File: config.mk
export PLATFORM = asap7
export DESIGN_NAME = instr_encoder
export DESIGN_NICKNAME = d
export VERILOG_FILES = /design/src/rtl/instr_encoder.sv
export SDC_FILE = /design/constraint.sdc
export NUM_CORES = 1
export LEC_CHECK = 0
export BUFFER_PORTS_ARGS = -buffer_cell BUFx4_ASAP7_75t_R
export CELL_PAD_IN_SITES_DETAIL_PLACEMENT = 1
export CELL_PAD_IN_SITES_GLOBAL_PLACEMENT = 1
export CORE_MARGIN = 2
export CORE_UTILIZATION = 39
export CORNER = TC
export DETAILED_ROUTE_END_ITERATION = 8
export PLACE_DENSITY = 0.79
export SYNTH_ARGS = -nofsm -noshare
export SYNTH_HDL_FRONTEND = slang
export SYNTH_SLANG_ARGS = --single-unit
File: constraint.sdc
# times in ps, capacitances in fF
create_clock -name clk -period 440 [get_ports clk]
set_clock_uncertainty 10 [all_clocks]
set_input_delay 22 -clock clk [delete_from_list [all_inputs] [get_ports clk]]
set_output_delay 22 -clock clk [all_outputs]
set_load 10 [all_outputs]
File: src/rtl/instr_encoder.sv
// instr_encoder: single-entry encoder for RV32 ADDI/LW/SW/BRANCH instruction words.
// Each encoded word is paired with a word-aligned instruction-memory address.
// Requests whose immediate is out of range are accepted and dropped,
// and counted in a saturating error counter.
module instr_encoder (
  input  logic        clk,
  input  logic        reset_n,
  input  logic        req_valid,
  output logic        req_ready,
  input  logic [1:0]  req_kind,
  input  logic [4:0]  rd,
  input  logic [4:0]  rs1,
  input  logic [4:0]  rs2,
  input  logic [2:0]  funct3,
  input  logic [31:0] imm,
  output logic        out_valid,
  input  logic        out_ready,
  output logic [31:0] out_instr,
  output logic [31:0] out_addr,
  input  logic        addr_load,
  input  logic [31:0] addr_base,
  output logic [7:0]  err_cnt
);

  typedef enum logic [1:0] {
    K_ADDI   = 2'd0,
    K_LW     = 2'd1,
    K_SW     = 2'd2,
    K_BRANCH = 2'd3
  } kind_e;

  localparam logic [6:0] OP_ADDI   = 7'b0010011;
  localparam logic [6:0] OP_LW     = 7'b0000011;
  localparam logic [6:0] OP_SW     = 7'b0100011;
  localparam logic [6:0] OP_BRANCH = 7'b1100011;

  logic [31:0] addr_cnt;
  logic [31:0] enc;
  logic        imm_ok;
  logic        accept;
  logic        consume;
  logic        ok_is;
  logic        ok_b;

  assign req_ready = !out_valid || out_ready;
  assign accept    = req_valid && req_ready;
  assign consume   = out_valid && out_ready;
  assign out_addr  = addr_cnt;

  // Sign-extension checks: the bits above the encodable field must all match.
  assign ok_is = (&imm[31:11]) || !(|imm[31:11]);
  assign ok_b  = ((&imm[31:12]) || !(|imm[31:12])) && !imm[0];

  // Encode the request format and pick the range rule that matches its kind.
  always_comb begin
    enc    = 32'd0;
    imm_ok = 1'b0;
    case (kind_e'(req_kind))
      K_ADDI: begin
        enc    = {imm[11:0], rs1, funct3, rd, OP_ADDI};
        imm_ok = ok_is;
      end
      K_LW: begin
        enc    = {imm[11:0], rs1, funct3, rd, OP_LW};
        imm_ok = ok_is;
      end
      K_SW: begin
        enc    = {imm[11:5], rs2, rs1, funct3, imm[4:0], OP_SW};
        imm_ok = ok_is;
      end
      K_BRANCH: begin
        enc    = {imm[12], imm[10:5], rs2, rs1, funct3, imm[4:1], imm[11], OP_BRANCH};
        imm_ok = ok_b;
      end
      default: begin
        enc    = 32'd0;
        imm_ok = 1'b0;
      end
    endcase
  end

  // Output register: load on a good accept, drop on consume, hold while stalled.
  always_ff @(posedge clk or negedge reset_n) begin
    if (!reset_n) begin
      out_valid <= 1'b0;
      out_instr <= 32'd0;
    end else if (accept && imm_ok) begin
      out_valid <= 1'b1;
      out_instr <= enc;
    end else if (consume) begin
      out_valid <= 1'b0;
    end
  end

  // Address counter: an explicit load takes priority over the post-handshake advance.
  always_ff @(posedge clk or negedge reset_n) begin
    if (!reset_n)
      addr_cnt <= 32'd0;
    else if (addr_load)
      addr_cnt <= addr_base & 32'hFFFF_FFFC;
    else if (consume)
      addr_cnt <= addr_cnt + 32'd4;
  end

  // Rejected-request counter, saturating at 255.
  always_ff @(posedge clk or negedge reset_n) begin
    if (!reset_n)
      err_cnt <= 8'd0;
    else if (accept && !imm_ok && err_cnt != 8'hFF)
      err_cnt <= err_cnt + 8'd1;
  end

endmodule

# Word level (Yosys, flattened, before mapping)

Cells that the tools add are included.
W data, S select, Z words.

Bits in registers: 73

$add $sub $neg: 2
Equality and inequality tests: 4
Muxes and demuxes: 6
Reductions and logical operators: 22

Operators with widths:

| kind                    | count |
|---|---|
| $pmux W32 S4            | 1 |
| $mux W32                | 2 |
| $add A32 B3 Y32 const B | 1 |
| $reduce_and A21 Y1      | 1 |
| $reduce_or A21 Y1       | 1 |
| $reduce_and A20 Y1      | 1 |
| $reduce_or A20 Y1       | 1 |
| $add A8 B1 Y8 const B   | 1 |
| $ne A8 B8 Y1 const B    | 1 |
| $logic_and A1 B1 Y1     | 6 |
| $logic_not A1 Y1        | 5 |
| $eq A2 B2 Y1 const B    | 2 |
| $reduce_bool A2 Y1      | 2 |
| $logic_or A1 B1 Y1      | 3 |
| $reduce_or A3 Y1        | 1 |
| $eq A2 B1 Y1 const B    | 1 |
| $logic_not A2 Y1        | 1 |
| $mux W1                 | 2 |
| $pmux W1 S2             | 1 |

# Longest topological paths before layout

Depth in word-level cells: 8
Gate-level depth with buffers: 7
Gate-level depth less buffers: 6

# Worst setup path before layout

Ideal clock, no wire load.

Kind: register -> register
Start: reg addr_cnt[3], in the netlist out_addr[3]
End: reg addr_cnt[23], in the netlist out_addr[23]
Library setup time: 26.1 ps
Data arrival time: 310.6 ps
Slack: 93.4 ps
Cell stages (with the launch flop): 8
Path buffers: 1
Path through: DFFASRHQNx1 > OR4x1 > OR4x1 > OR3x2 > BUFx6f > OR3x1 > XNOR2x1 > OAI21x1

Longest elaborated chain between the ends: 3

RTL lines:

| what                   | RTL line | source |
|---|---|---|
| from (decl)            | 37       | `logic [31:0] addr_cnt;` |
| from (signal assigned) | 100      | `addr_cnt <= addr_base & 32'hFFFF_FFFC;` |
| from (signal assigned) | 102      | `addr_cnt <= addr_cnt + 32'd4;` |
| $add A32 B3 Y32        | 102      |  |
| $mux W32               | 101      | `else if (consume)` |
| $mux W32               | 99       | `else if (addr_load)` |

Every way passes these cells. The select of a mux whose other input is x is not followed.
A chain may end at the register's enable or synchronous reset.

# Final worst setup path

Start: reg addr_cnt[3], in the netlist out_addr[3]
End: reg addr_cnt[19], in the netlist out_addr[19]

The elaborated chain is that of the path after synthesis.

==> metrics.cfg <==
[outcome]
status=complete, no violations

[sta]
maxSlewViolCount=0
rsz0062_at_grt=false
finalHoldViolCount=0
setup_violations=0
fin_tns_setup_ps=0
relSlewSlack=0.375
period_share=0.864
finalWorstPathRequiredPeriod_ps=380
fmaxAchievable_mhz=2630
worst_pin_slew_ps=200

[global_route]
grt_pass1_vias=5045
gr-total-overflow=0
grt.total_usage=0.0802
grt_pass1_wl_mm=2.67
grt_max_degree=45

[yosys]
synth.top_cell.area_share=0.455
yosysUniqueCellTypes=32
yosys-top-cells-area=DFFASRHQNx1 (45%), INVx1 (5.9%), OA21x2 (5.6%)
ys_seq_area_frac=0.455
synth_largest_area_cell=DFFASRHQNx1
syn_area_um2=56.7
synth.avg_cell_area_um2=0.136
syn_inst=418
yosysWarnings=1
ys_ff_latch=68

[cells_and_area]
syn2layout_area_growth_pct=50.8
mostFrequentLayoutCells=BUFx4 (165), BUFx2 (94), INVx1 (76), DFFASRHQNx1 (68), TIEHIx1 (68)
final_common_cell=BUFx4
drive_gt1_frac=0.503
nNetsFinal=821
multi_input_area_um2=25.9
fillCellCount=1131
n_antenna_cell=0
register_area_um2=25.8
stdcell_area_um2=85.5

[drt]
wl_m4_um=249
wire_per_inst_um=2.04
ant_nets=0
wl_m2_um=556
via_per_inst=5.92
drc=0
drt-total-wl_mm=1.68
drtPass1Iterations=2
route.m3.wl_um=780
drt_iter0_markers=86
vias=4887

[floorplan]
initial_core_util=0.398
placeableCoreArea_um2=142
rows=44
die_area_um2=258
fp.dieH_um=16.1
num_io_pins=163
die_x_um=16.1

[critical_path]
critPathRequiredTime_ps=477
crit_type=flop to flop
worstPathMaxFanout=14
worst_setup_path_start_kind=flop
end_kind=flop
crit_arrival_ps=417

[cts]
numClockSinks=68
cts_tree=done
h-tree-depth=3
root_buffer=BUFx4
cts_post_setup_buffers_inserted=0
clk_pin_slew_ps=24
cts_buffer_depth=2
clock_latency_ps=64
cts_buffers=9

[pwr]
ir_drop_uv=2420
p_leak_nw=72.3
powerDensity_mw_per_mm2=6290

[worst_hold_path]
min_path_type=input pin to asynchronous set/reset pin

[place]
portBuffers=156
place_area_um2=77.1
dpl.hpwl_mm=1.23
gp_congestion=0.546

[flow_run]
cap_violations=0

==> final timing paths <==
check                                               from                   endpoint  slack, ps  cells past startpoint
worst max-delay path             out_addr[3]$_DFFE_PN0P_   out_addr[19]$_DFFE_PN0P_         60                      7
worst min-delay path                             reset_n   out_addr[14]$_DFFE_PN0P_          4                      4
worst max register to register   out_addr[3]$_DFFE_PN0P_   out_addr[19]$_DFFE_PN0P_         60                      7
worst min register to register  out_instr[1]$_DFFE_PN0P_   out_instr[1]$_DFFE_PN0P_         47                      1
max in group asynchronous                        reset_n  out_instr[17]$_DFFE_PN0P_        291                      5
min in group clk                            addr_base[7]    out_addr[7]$_DFFE_PN0P_          5                      4
==> metal layers <==
layer | share of wire | track usage
M3 | 0.46 | 0.160
M5 | 0.058 | 0.0324
M6 | 0 | 0
M4 | 0.15 | 0.0602
M2 | 0.33 | 0.142
M7 | 0 | 0
==> sequential cells by signal, indices dropped and copies added, names as in the netlist <==
register / cells
err_cnt: 8
out_valid: 1
out_instr: 29
out_addr: 30
==> report_power, final <==
group | leakage (nW) | internal (mW) | switching (mW)
clock network | 1.82 | 0.0448 | 0.0749
logic | 57.7 | 0.0949 | 0.127
registers | 12.8 | 0.177 | 0.0191
total | 72.3 | 0.317 | 0.221
==> worst max-delay path, cell delays in order, from the launching register on <==
cell and delay [ps]:
DFFASRHQNx1 78, OR4x1 50, OR4x1 55, OR3x2 65, NOR2x1 28, XNOR2x2 40, OAI21x1 12, BUFx2 22
==> stage by stage <==
| stage | hold slack (ps) | instances | power, mW | util | setup slack [ps] |
|---|---|---|---|---|---|
| floorplan | -9.16 | 488 | 0.341 | - | 93.4 |
| global placement | 42.2 | 715 | 0.406 | 0.541 | 75.6 |
| detailed placement | 42.6 | 715 | 0.409 | 0.541 | 72.3 |
| CTS | 0.128 | 824 | 0.541 | 0.600 | 62.2 |
| global route | 0.819 | 825 | 0.555 | 0.600 | 50.7 |
| finish | 4.14 | 825 | 0.537 | 0.600 | 59.9 |
==> cell usage after synthesis, drive strengths merged <==
library cell  count
TIELO             1
TIEHI             1
OR4              18
OR2               6
AND3              7
XNOR2            24
NAND3             2
AOI21             2
OR5               5
NOR2              6
AO21             38
OR3              19
OAI21            10
INV              76
DFFASRHQN        68
OA211             4
BUF              21
OA21             31
OA22              1
AOI211            2
NAND2            36
AO221             1
NOR3              1
AND4              5
AND2             32
AO22              1
==> cell families (layout without fill, tap and decap cells) <==
| logic type | count (synthesis) | count (layout) | synth area share |
|---|---|---|---|
| AND/OR/NAND/NOR | 137 | 137 | 0.225 |
| buffers and inverters | 97 | 346 | 0.0875 |
| AO/OA/AOI/OAI | 90 | 90 | 0.162 |
| flip-flops | 68 | 68 | 0.455 |
| XOR/XNOR | 24 | 24 | 0.0692 |
| other | 2 | 72 | 0.00154 |
==> final cells by class <==
class / instances / share of cell area
clock buffers: 9 / 0.0107
clock inverters: 7 / 0.00734
inverters: 76 / 0.0389
multi-input cells: 251 / 0.303
flip-flops and latches: 68 / 0.302
well taps: 88 / 0.0300
tie cells: 72 / 0.0369
repair buffers: 254 / 0.272
==> what timing repair did <==
item / 4_1_cts / 5_1_grt
endpoints found under the hold margin: 126 / 1
resized for setup: 0 / 0
hold buffers: 93 / 1
Note: power is estimated with default switching activity, not from simulation.
